===== src/rtl/led_sequencer.sv =====
// ============================================================================
// led_sequencer
//
// Owns the two green board LEDs and plays timed blink patterns on them. A
// requester hands over a pattern mode and a step count through a valid/ready
// handshake. The block splits the clock into steps of DIV cycles, shows one
// pattern value per step, and pulses `done` when a finite run has finished.
// A run with count 0 goes on until a new command replaces it. A finite run
// cannot be interrupted by a new command.
//
// Parameters
//   DIV        clock cycles per pattern step (must be >= 1)
//
// Ports
//   CLOCK_50   in   1  board clock; all state changes on its rising edge
//   RESET_N    in   1  synchronous active-low reset
//   cmd_valid  in   1  a command is present on cmd_mode/cmd_count
//   cmd_mode   in   2  00 OFF, 01 BLINK, 10 ALT, 11 COUNT
//   cmd_count  in   8  number of steps to run, 0 = run until pre-empted
//   cmd_ready  out  1  a command is accepted this cycle if cmd_valid is high
//   LEDG       out  2  registered LED drive
//   busy       out  1  registered, high while a run is in progress
//   done       out  1  one-cycle pulse after a finite run completes
// ============================================================================
module led_sequencer #(
    parameter int DIV = 25_000_000
) (
    input  logic       CLOCK_50,
    input  logic       RESET_N,
    input  logic       cmd_valid,
    input  logic [1:0] cmd_mode,
    input  logic [7:0] cmd_count,
    output logic       cmd_ready,
    output logic [1:0] LEDG,
    output logic       busy,
    output logic       done
);

    // The prescaler needs at least one bit, even when DIV is 1.
    localparam int PW = (DIV > 1) ? $clog2(DIV) : 1;
    localparam logic [PW-1:0] PRESC_LAST = PW'(DIV - 1);

    localparam logic [1:0] MODE_OFF   = 2'b00;
    localparam logic [1:0] MODE_BLINK = 2'b01;
    localparam logic [1:0] MODE_ALT   = 2'b10;
    localparam logic [1:0] MODE_COUNT = 2'b11;

    typedef enum logic {
        ST_IDLE = 1'b0,
        ST_RUN  = 1'b1
    } state_e;

    state_e          state_q,     state_d;
    logic [1:0]      mode_q,      mode_d;
    logic [1:0]      step_q,      step_d;
    logic [7:0]      remaining_q, remaining_d;
    logic [PW-1:0]   presc_q,     presc_d;
    logic            infinite_q,  infinite_d;
    logic [1:0]      ledg_q,      ledg_d;
    logic            busy_q,      busy_d;
    logic            done_q,      done_d;

    logic            accept;

    // LED value shown for a given mode during a given step.
    function automatic logic [1:0] pattern(input logic [1:0] mode,
                                           input logic [1:0] step);
        logic [1:0] value;
        value = 2'b00;
        case (mode)
            MODE_OFF:   value = 2'b00;
            MODE_BLINK: value = step[0] ? 2'b00 : 2'b11;
            MODE_ALT:   value = step[0] ? 2'b10 : 2'b01;
            MODE_COUNT: value = step;
            default:    value = 2'b00;
        endcase
        return value;
    endfunction

    // State register. Reset also drops any command presented during reset,
    // and because done_q is cleared here an interrupted run never reports done.
    always_ff @(posedge CLOCK_50) begin
        if (!RESET_N) begin
            state_q     <= ST_IDLE;
            mode_q      <= MODE_OFF;
            step_q      <= 2'd0;
            remaining_q <= 8'd0;
            presc_q     <= '0;
            infinite_q  <= 1'b0;
            ledg_q      <= 2'b00;
            busy_q      <= 1'b0;
            done_q      <= 1'b0;
        end else begin
            state_q     <= state_d;
            mode_q      <= mode_d;
            step_q      <= step_d;
            remaining_q <= remaining_d;
            presc_q     <= presc_d;
            infinite_q  <= infinite_d;
            ledg_q      <= ledg_d;
            busy_q      <= busy_d;
            done_q      <= done_d;
        end
    end

    // Next-state logic. An accepted command always wins, so a command that
    // arrives during an infinite run restarts step and prescaler from zero.
    // A finite run ends on the prescaler wrap of its last step.
    always_comb begin
        state_d     = state_q;
        mode_d      = mode_q;
        step_d      = step_q;
        remaining_d = remaining_q;
        presc_d     = presc_q;
        infinite_d  = infinite_q;
        ledg_d      = ledg_q;
        done_d      = 1'b0;

        accept = cmd_valid && cmd_ready;

        if (accept) begin
            state_d     = ST_RUN;
            mode_d      = cmd_mode;
            step_d      = 2'd0;
            presc_d     = '0;
            remaining_d = cmd_count;
            infinite_d  = (cmd_count == 8'd0);
            ledg_d      = pattern(cmd_mode, 2'd0);
        end else if (state_q == ST_RUN) begin
            if (presc_q != PRESC_LAST) begin
                presc_d = presc_q + PW'(1);
            end else if (!infinite_q && remaining_q == 8'd1) begin
                state_d     = ST_IDLE;
                presc_d     = '0;
                step_d      = 2'd0;
                remaining_d = 8'd0;
                ledg_d      = 2'b00;
                done_d      = 1'b1;
            end else begin
                presc_d = '0;
                step_d  = step_q + 2'd1;
                if (!infinite_q) begin
                    remaining_d = remaining_q - 8'd1;
                end
                ledg_d  = pattern(mode_q, step_q + 2'd1);
            end
        end else begin
            ledg_d = 2'b00;
        end

        busy_d = (state_d == ST_RUN);
    end

    // Outputs. Only an idle block or an infinite run will take a command.
    always_comb begin
        cmd_ready = RESET_N && ((state_q == ST_IDLE) ||
                                (state_q == ST_RUN && infinite_q));
        LEDG      = ledg_q;
        busy      = busy_q;
        done      = done_q;
    end

endmodule


===== config.mk =====
export PLATFORM = asap7
export DESIGN_NAME = led_sequencer
export DESIGN_NICKNAME = d
export VERILOG_FILES = /design/src/rtl/led_sequencer.sv
export SDC_FILE = /design/constraint.sdc
export NUM_CORES = 1
export LEC_CHECK = 0
export BUFFER_PORTS_ARGS = -buffer_cell BUFx2_ASAP7_75t_R
export CAP_MARGIN = 0
export CELL_PAD_IN_SITES_DETAIL_PLACEMENT = 1
export CELL_PAD_IN_SITES_GLOBAL_PLACEMENT = 2
export CORE_ASPECT_RATIO = 0.5
export CORE_MARGIN = 1.5
export CORE_UTILIZATION = 25
export CORNER = BC
export DETAILED_ROUTE_END_ITERATION = 6
export PLACE_DENSITY_LB_ADDON = 0.1
export SYNTH_ARGS = -nofsm -noshare
export SYNTH_HDL_FRONTEND = slang
export SYNTH_SLANG_ARGS = --single-unit

===== constraint.sdc =====
# times in ps, capacitances in fF
create_clock -name CLOCK_50 -period 249 [get_ports CLOCK_50]
set_input_delay 37.35 -clock CLOCK_50 [delete_from_list [all_inputs] [get_ports CLOCK_50]]
set_output_delay 37.35 -clock CLOCK_50 [all_outputs]
set_load 5 [all_outputs]

Word level (Yosys, flattened, before mapping)
Index checks and enable logic that the tools add are counted.
- flip-flop bits (word level): 42
- output and inout port bits: 5
- word-level logic and storage cells: 60
- input bits: 13
- bitwise operators: 3
- reduce and logical (&&, ||, !) cells: 15
- muxes and demuxes: 20
- equal/unequal tests: 11
- $add $sub $neg: 3
- operator list (operator ; number):
    8-bit two-way mux ; 5
    25-bit by 1-bit adder with 25-bit output (second input constant) ; 1
    25-bit two-way mux ; 1
    25-bit != test (second input constant) ; 1
    2-bit two-way mux ; 7
    2-bit equality test (second input constant) ; 4
    8-bit by 1-bit equality test with 1-bit output (second input constant) ; 1
    8-bit logical NOT ; 1
    2-bit case mux with 4 select lines ; 1
    8-bit by 1-bit subtractor with 8-bit output (second input constant) ; 1
    2-bit case mux with 3 select lines ; 1
    1-bit two-way mux ; 5
    2-bit by 1-bit equality test with 1-bit output (second input constant) ; 2
    1-bit logical AND ; 4
    2-bit logical NOT ; 2
    2-bit OR reduction ; 2
    4-bit OR reduction ; 1
    3-bit by 1-bit != test with 1-bit output (second input constant) ; 1
    3-bit != test (second input constant) ; 1
    1-bit NOT ; 3
    3-bit AND reduction ; 1
    2-bit by 1-bit adder with 2-bit output (second input constant) ; 1
    2-bit != test (second input constant) ; 1
    2-bit AND reduction ; 1
    3 further kinds ; 3

Depth between registers and ports, before layout
Gate-level depths: netlist of the first run.
- depth after elaboration: 7
- mapped depth: 8
- depth with buffers taken out: 5

Least setup slack after synthesis of the first run
Ideal clock, no wire load.
- path kind: flip-flop to flip-flop
- start: register presc_q[0]
- end: register presc_q[19]
- clock period less this slack: 226.2 ps
- data required time: 234.0 ps
- library setup time: 15.0 ps
- stages on the path, launching flop included: 7
- path slack: 22.8 ps
- buffers on the path: 1
- arrival: 211.2 ps
- cells stage by stage: DFFHQNx1 > OR3x1 > BUFx6f > OR4x2 > OR5x1 > XOR2x2 > AND2x2
- longest elaborated chain between the ends: 2
- elaborated cells between the ends (all ways): 3
- classes of those cells: add/sub: 1; eq/ne: 1; mux: 1
- ends and longest elaborated chain (element ; line ; RTL):
    from (decl) ; 57 ; logic [PW-1:0] presc_q, presc_d;
    from (signal assigned) ; 98 ; presc_q <= presc_d;
    25-bit by 1-bit adder with 25-bit output / 25-bit != test (equally long branches) ; 131, 130 ;
    25-bit two-way mux (*) ; 130 ; if (presc_q != PRESC_LAST) begin
Mark *: on every way between the ends. The rest lies on a longest branch, timed or not.
A chain may end at the register's enable or synchronous reset.

Worst setup path after layout of the first run
- start: register presc_q[6]
- end: register presc_q[11]
The elaborated chain is that of the path after synthesis.

==> results of run 1 <==
-- kinds of logic (layout without fill, tap and decap cells) --
logic type	Yosys count	in the layout	synth area share
AND/OR/NAND/NOR	143	143	0.392
AO/OA/AOI/OAI	44	44	0.152
flip-flops	42	42	0.351
buffers and inverters	34	69	0.0593
XOR/XNOR	10	10	0.0459
-- sequential cells by signal, summed over array words and instances, names as in the netlist --
signal / flops
LEDG: 2
presc_q: 25
remaining_q: 8
mode_q: 2
step_q: 2
done: 1
busy: 1
infinite_q: 1
-- report_power, final --
group / total, mW / switching (mW) / internal [mW]
Sequential: 0.273 / 0.00859 / 0.264
Combinational: 0.0989 / 0.0492 / 0.0497
Clock: 0.204 / 0.0950 / 0.109
Total: 0.576 / 0.153 / 0.423
-- path summary, 6_finish.rpt --
kind	end	slack, ps	depth (start not counted)
min	remaining_q[3]	7	3
min reg2reg	presc_q[22]	47	2
max	presc_q[11]	20	6
max reg2reg	presc_q[11]	20	6
-- cell type report --
type                            count  share of cell area
Clock buffer                        7              0.0256
Timing Repair Buffer               39              0.0794
Tap cell                           60              0.0439
Inverter                           22              0.0245
Multi-Input combinational cell    197               0.517
Sequential cell                    42               0.307
Clock inverter                      1             0.00183
-- metrics by stage --
| stage | instances | area, um2 | setup slack, ps |
|---|---|---|---|
| floorplan | 273 | 34.9 | 22.8 |
| global placement | 360 | 38.8 | 18.8 |
| detailed placement | 360 | 38.8 | 16.9 |
| CTS | 368 | 39.8 | 20.3 |
| global route | 368 | 39.8 | 13.8 |
| finish | 368 | 39.8 | 19.9 |
-- critical path, cell delays in order (launching register included) --
cell      delay, ps
DFFHQNx1         49
OR5x1            44
OR4x2            43
BUFx3            23
OR3x4            35
NAND2x1           9
AND3x1           18
-- synthesized netlist by cell type (7+ instances only) --
cell	count	area (um2)
DFFHQNx1	42	12.2
AND4x1	7	0.714
OR2x2	10	0.875
OA211x2	10	1.17
XOR2x2	8	1.28
AND2x2	16	1.40
OR5x1	7	0.816
OR4x1	16	1.63
NOR2x1	8	0.700
OA21x2	9	0.919
AND3x1	23	2.01
INVx1	21	0.919
NAND2x1	25	2.19
OR3x1	14	1.22
BUFx2	9	0.656
-- metal layers --
| metal | vias up | wire length (um) |
|---|---|---|
| M4 | 17 | 45 |
| M3 | 95 | 389 |
| M1 | 1057 | - |
| M6 | 0 | 0 |
| M2 | 1485 | 417 |
| M5 | 0 | 16 |
| M7 | - | 0 |
==> results.json, run 1 <==
{
  "multi_input_area_um2": 20.6,
  "clock_skew_ps": 3.38,
  "ys_seq_area_frac": 0.351,
  "avgSynthCellArea_um2": 0.128,
  "core_area_um2": 135,
  "cts_tree": "built",
  "tightest_slew_ps": 53.5,
  "fin_crit_ps": 229,
  "status": "finished, final reports clean",
  "num_io_pins": 18,
  "routedWlPerCell_um": 2.36,
  "crit_type": "flip-flop to flip-flop",
  "die_w_um": 19.7,
  "grt_setup_unrepaired": "no",
  "hold_class": "input port to flip-flop",
  "viasPerCell": 7.21,
  "p_leak_nw": 26.0,
  "use_m3": 0.0913,
  "yosys_warnings": 1,
  "fin_crit_sh": 0.920,
  "vias": 2654,
  "syn-num-nets": 286,
  "regArea_um2": 12.2,
  "tns_ps": 0,
  "synthCells": 273,
  "die-area_um2": 224,
  "synth_area_um2": 34.9,
  "yosys_register_bits": 42,
  "clkSlewWorstSetupHoldPaths_ps": 20,
  "setup_viol": 0,
  "clock_sinks": 42,
  "grt_pass1_vias": 2557,
  "grt_pass1_wl_um": 1330,
  "place_hpwl_um": 676,
  "worstHoldStart": "cmd_count[3]",
  "hold_ws_ps": 7.32,
  "synth_ff_type": "DFFHQNx1",
  "crit_required_ps": 286,
  "start_kind": "flip-flop",
  "post-cts-setup-buffer-count": 0,
  "mostFrequentLayoutCell": "DFFHQNx1",
  "drtPass1Iterations": 3,
  "arrival_ps": 266,
  "drcViolationCount": 0,
  "gp_congestion": 0.530,
  "ir_drop_mv": 4.79,
  "fmax_mhz": 4360,
  "post_cts_resized": 0,
  "r2r-start": "presc_q[6]",
  "start_util": 0.258,
  "drt_iter0_markers": 34,
  "cts_buffer_depth": 2,
  "insertion_delay_ps": 44,
  "num_rows": 30,
  "startpoint": "presc_q[6]",
  "synthDistinctLibCells": 34,
  "grt_usage": 0.0481,
  "cts_buffers": 5,
  "cap_violations": 0,
  "root_buffer": "BUFx4",
  "syn2layout_area_growth_pct": 14.1,
  "drv_slew": 0,
  "total_power_mw": 0.576,
  "hold_buffers": 0,
  "worst_slew_margin_rel": 0.833,
  "grt_use_m2": 0.117,
  "drive_gt1_frac": 0.370,
  "drtAntennaViolNets": 0,
  "cp_max_fo": 8,
  "final_hold_viol_count": 0,
  "fin_nets": 320,
  "p_per_area_nw_per_um2": 14400,
  "grt-busiest-layer": "M2",
  "overflow": 0,
  "fill_cells": 737,
  "wirelength_um": 869,
  "async_reset_ff_frac": 0,
  "layout_common_cells": "DFFHQNx1 (42), NAND2x1 (25), AND3x1 (23)",
  "diodes": 0,
  "port_buffers": 17,
  "grtUsagem4": 0.0152,
  "final_util": 0.295,
  "endpoint_kind": "flip-flop",
  "htreeDepth": 2,
  "die_h_um": 11.4,
  "grt_start_max_net_pins": 19
}
(Power assumes the default switching activity.)
==> run 2, diff against run 1 <==
Settings changed: ABC_AREA set to 1.
==> run 2 against run 1 <==
  * Hold slack gained 3.9 ps
  * Synthesized cell count grew 31%
  * Combinational power grew 42%
  * Critical path depth grew 2
  * Critical path type unchanged
  * Critical endpoint is now remaining_q[4]
==> results.json, run 2 <==
{
  "status": "finished, final reports clean",
  "hold_class": "input port to flip-flop",
  "grt_pass1_wl_um": 1490,
  "layout_common_cells": "NAND2x1 (58), INVx1 (47), NOR2x1 (43)",
  "avgSynthCellArea_um2": 0.119,
  "synth_area_um2": 42.7,
  "final_hold_viol_count": 0,
  "largestRegisters": "presc_q x25, remaining_q x8",
  "cp_slowest_stage_delay_ps": 51,
  "tightest_slew_ps": 92.8,
  "cap_violations": 0,
  "drtAntennaViolNets": 0,
  "crit_chain": "INVx1 -> NAND2x1 -> NOR2x1 -> NAND2x1 -> NOR2x1 -> NAND3x1 -> NAND3x1 -> AOI21x1",
  "synth-compound-area-share": 0.183,
  "ir_drop_mv": 1.97,
  "setup_viol": 0,
  "drt_iter0_markers": 44,
  "core_area_um2": 165,
  "overflow": 0,
  "endpoint_kind": "flip-flop",
  "synth_top_area_share": 0.287,
  "routedWlPerCell_um": 2.09,
  "drtPass1Iterations": 3,
  "grt_start_max_net_pins": 16,
  "gp_congestion": 0.523,
  "drive_gt1_frac": 0.193,
  "viasPerCell": 6.46,
  "post_cts_resized": 0,
  "root_buffer": "BUFx4",
  "yosys.area_share.simple": 0.419,
  "synth_top_cells_by_count": "NAND2x1 (58), INVx1 (47), NOR2x1 (43)",
  "htreeDepth": 2,
  "fill_cells": 903,
  "die_h_um": 12.2,
  "cts_tree": "built",
  "diodes": 0,
  "synth_comb_area_leader": "simple AND/OR/NAND/NOR gates",
  "p_per_area_nw_per_um2": 12100,
  "die-area_um2": 263,
  "cts_buffer_depth": 2,
  "mostFrequentLayoutCell": "NAND2x1",
  "clock_sinks": 42,
  "async_reset_ff_frac": 0,
  "stdcell_area_um2": 46.3,
  "num_rows": 33,
  "ys_seq_area_frac": 0.287,
  "grt_usage": 0.0449,
  "start_util": 0.260,
  "post-synth-top-area-cell": "DFFHQNx1",
  "cts_buffers": 5,
  "drcViolationCount": 0,
  "path_delay_family": "simple AND/OR/NAND/NOR gates",
  "yosys-top-cells-area": "DFFHQNx1 (29%), NAND2x1 (12%), NOR2x1 (8.8%)",
  "crit_type": "flip-flop to flip-flop",
  "syn2layout_area_growth_pct": 8.36,
  "start_kind": "flip-flop",
  "fin_nets": 392,
  "post-cts-setup-buffer-count": 0,
  "placed_area_um2": 45.6,
  "synthXorXnorAreaFrac": 0.0338,
  "synth_ff_type": "DFFHQNx1",
  "clkSlewWorstSetupHoldPaths_ps": 18,
  "clock_skew_ps": 2.25,
  "drv_slew": 0,
  "synth-adder-area-share": 0,
  "largest_reg_flops": 25,
  "fin_ws_ps": 34.9,
  "grt_pass1_vias": 2918,
  "slowest_stage": "DFFHQNx1",
  "num_io_pins": 18,
  "hold_buffers": 0,
  "p_leak_nw": 26.8,
  "crit_required_ps": 282,
  "hold_ws_ps": 11.3,
  "dpl_worst_slack_ps": 33.3,
  "synthDistinctLibCells": 32,
  "port_buffers": 17,
  "worst_slew_margin_rel": 0.710,
  "final_util": 0.281,
  "vias": 2876,
  "wirelength_um": 929,
  "cp_max_fo": 8,
  "arrival_ps": 247,
  "synthCells": 358,
  "die_w_um": 21.5,
  "place_hpwl_um": 741,
  "tns_ps": 0,
  "fin_crit_sh": 0.860,
  "cp_num_buf_inv": 1,
  "insertion_delay_ps": 43,
  "yosys_warnings": 1,
  "fin_crit_ps": 214,
  "fmax_mhz": 4670,
  "yosys_register_bits": 42,
  "grt_setup_unrepaired": "no",
  "syn-num-nets": 371,
  "synth.most_common_cell": "NAND2x1",
  "largest_register": "presc_q"
}
run 2: metal layers:
metal / track usage / wire [um] / vias up
M7: 0 / 0 / -
M6: 0 / 0 / 0
M5: 0.0101 / 19 / 0
M4: 0.0127 / 37 / 16
M3: 0.0869 / 429 / 68
M2: 0.108 / 442 / 1598
M1: - / - / 1194
run 2: logic make-up (layout without fill, tap and decap cells):
group	count (synthesis)	after routing
AO/OA/AOI/OAI	69	69
XOR/XNOR	9	9
buffers and inverters	62	83
flip-flops	42	42
AND/OR/NAND/NOR	176	176
run 2: area by class of cell:
class                      count  area [um2]  area share
clock buffer                   7       0.656      0.0142
inverter                      54        2.54      0.0548
multi-input combinational    254        27.2       0.587
sequential                    42        12.2       0.265
tap                           66        1.92      0.0416
timing repair buffer          22        1.74      0.0375
run 2: worst paths after layout:
check | startpoint | end | slack (ps) | cells after the start
min | cmd_mode[1] | mode_q[1] | 11 | 2
max reg2reg | presc_q[16] | remaining_q[4] | 35 | 8
min reg2reg | presc_q[17] | presc_q[17] | 44 | 1
max | presc_q[16] | remaining_q[4] | 35 | 8
run 2: report_power, final:
| group | total [mW] | internal, mW | switching, mW | leakage [nW] |
|---|---|---|---|---|
| logic | 0.140 | 0.0565 | 0.0831 | 19.4 |
| registers | 0.275 | 0.265 | 0.00979 | 6.90 |
| clock network | 0.144 | 0.0587 | 0.0854 | 0.468 |
| total | 0.558 | 0.380 | 0.178 | 26.8 |
run 2: through the flow:
step	std cells	power [mW]
after floorplan	358	0.404
final	445	0.558
after global routing	445	0.579
after CTS	445	0.566
after global placement	438	0.425
after detailed placement	438	0.426
==> run 3, diff against run 2 <==
Settings changed: CORE_UTILIZATION 25 to 40, RECOVER_POWER set to 50.
==> run 3 against run 2 <==
  * Total power down 0.87%
  * Hold slack improved by 0.34 ps
  * Via count shrank 0.56%
  * Highest routed layer unchanged
  * Critical path depth increased by 2
  * Flip-flop and latch count unchanged
==> results.json, run 3 (synthesized netlist as in run 2, its figures left out) <==
{
  "largestRegisters": "presc_q x25, remaining_q x8",
  "drv_slew": 0,
  "start_util": 0.417,
  "p_per_area_nw_per_um2": 12200,
  "reg2reg_to": "presc_q[23]",
  "drive_gt1_frac": 0.178,
  "grt_pass1_wl_um": 1400,
  "dpl_worst_slack_ps": 33.9,
  "largest_reg_flops": 25,
  "grt_usage": 0.0593,
  "crit_chain": "NOR2x1 -> NAND2x2 -> INVx2 -> NAND2x2 -> INVx2 -> NAND2x2 -> NOR2x2 -> NAND2x1 -> NAND2x1 -> AOI21x1",
  "rrSetupSlack_ps": 30,
  "p_leak_nw": 26.4,
  "drtPass1Iterations": 3,
  "insertion_delay_ps": 43,
  "cp_max_fo": 6,
  "hold_class": "input port to flip-flop",
  "drcViolationCount": 0,
  "intPower_mw": 0.378,
  "syn2layout_area_growth_pct": 6.38,
  "largest_register": "presc_q",
  "vias": 2860,
  "mostFrequentLayoutCell": "NAND2x1",
  "grt_start_max_net_pins": 16,
  "worst_slew_margin_rel": 0.713,
  "cp_slowest_stage_delay_ps": 49,
  "post_cts_resized": 0,
  "root_buffer": "BUFx4",
  "slowest_stage": "DFFHQNx1",
  "diodes": 0,
  "setup.worst_path.end": "presc_q[23]",
  "clock_skew_ps": 2.59,
  "htreeDepth": 2,
  "gp_congestion": 0.586,
  "power_frac_comb": 0.246,
  "pwr-share-clk": 0.259,
  "port_buffers": 17,
  "r2r-start": "presc_q[0]",
  "setup_viol": 0,
  "fin_crit_sh": 0.880,
  "fin_crit_ps": 219,
  "num_rows": 26,
  "wirelength_um": 832,
  "top_layer": "M5",
  "cts_tree": "built",
  "cp_common_cell": "NAND2x2",
  "arrival_ps": 254,
  "wl_m2_um": 395,
  "final_hold_viol_count": 0,
  "seqPwrFrac": 0.495,
  "tns_ps": 0,
  "final_util": 0.444,
  "dr_wl_m3_um": 386,
  "cap_violations": 0,
  "crit_type": "flip-flop to flip-flop",
  "num_io_pins": 18,
  "tightest_slew_ps": 91.7,
  "drtAntennaViolNets": 0,
  "fin_nets": 390,
  "status": "finished, final reports clean",
  "startpoint": "presc_q[0]",
  "start_kind": "flip-flop",
  "fmax_mhz": 4560,
  "core_area_um2": 102,
  "place_hpwl_um": 676,
  "die-area_um2": 182,
  "dpl.cell_count": 422,
  "clock_sinks": 42,
  "route.m4.wl_um": 37,
  "swShare": 0.318,
  "rr_worst_depth": 10,
  "hold_buffers": 0,
  "post-cts-setup-buffer-count": 0,
  "endpoint_kind": "flip-flop",
  "cts_buffers": 5,
  "total_power_mw": 0.554,
  "crit_required_ps": 283,
  "cts_buffer_depth": 2,
  "fin_ws_ps": 29.8,
  "grt_pass1_vias": 2876,
  "layout_common_cells": "NAND2x1 (58), INVx1 (48), NOR2x1 (46)",
  "grt_setup_unrepaired": "no",
  "p_sw_mw": 0.176,
  "die_w_um": 17.6,
  "viasPerCell": 6.67,
  "clkSlewWorstSetupHoldPaths_ps": 18,
  "drt_iter0_markers": 42,
  "overflow": 0,
  "routedWlPerCell_um": 1.94,
  "die_h_um": 10.3,
  "ir_drop_mv": 2.53,
  "instances_no_fill": 429
}
## run 3: cell count changes in the layout (fill, tap and decap cells not counted)
cell | previous run | this run
BUFx2 | 19 | 20
BUFx3 | 4 | 2
BUFx6f | 1 | 0
INVx1 | 47 | 48
INVx2 | 3 | 2
NOR2x1 | 43 | 46
NOR2x2 | 5 | 2
## run 3: power by group through the flow
stage                     sequential (mW)  combinational (mW)  clock, mW
after floorplan                     0.283               0.121          0
after global placement              0.284               0.138          0
after detailed placement            0.285               0.139          0
after CTS                           0.275               0.139      0.147
after global routing                0.274               0.144      0.154
final                               0.274               0.136      0.143
## run 3: worst min path at each step
stage	from	to	slack (ps)	cells past startpoint
6_report	cmd_mode[1]	mode_q[1]	12	2
5_1_grt	cmd_mode[1]	mode_q[1]	10	2
4_1_cts	cmd_mode[1]	mode_q[1]	10	2
3_5_place_dp	presc_q[23]	presc_q[23]	44	1
3_3_place_gp	presc_q[23]	presc_q[23]	44	1
2_1_floorplan	RESET_N	LEDG[1]	38	2
## run 3: per-layer routing
layer / global-route usage / up-vias
M7: 0 / -
M6: 0 / 0
M5: 0.0107 / 0
M4: 0.0185 / 14
M3: 0.111 / 75
M2: 0.147 / 1581
M1: - / 1190
## run 3: worst max-delay path: cells and delay by family (launching register included)
family / cells / cell delay [ps]
compound gates: 1 / 11
buf+inv: 2 / 22
flops: 1 / 49
simple gates: 7 / 125
## run 3: area by class of cell
type | count | area [um2]
multi-input cells | 254 | 27.0
repair buffers | 20 | 1.49
fillers | 702 | 56.9
flip-flops and latches | 42 | 12.2
inverters | 54 | 2.52
well taps | 52 | 1.52
clock buffers | 7 | 0.656
## run 3: per-stage QoR
step | hold slack [ps] | area, um2
final | 11.6 | 45.4
after global routing | 9.75 | 45.4
after CTS | 9.73 | 45.6
after detailed placement | 43.6 | 45.0
after global placement | 43.6 | 45.0
after floorplan | 38.0 | 42.7
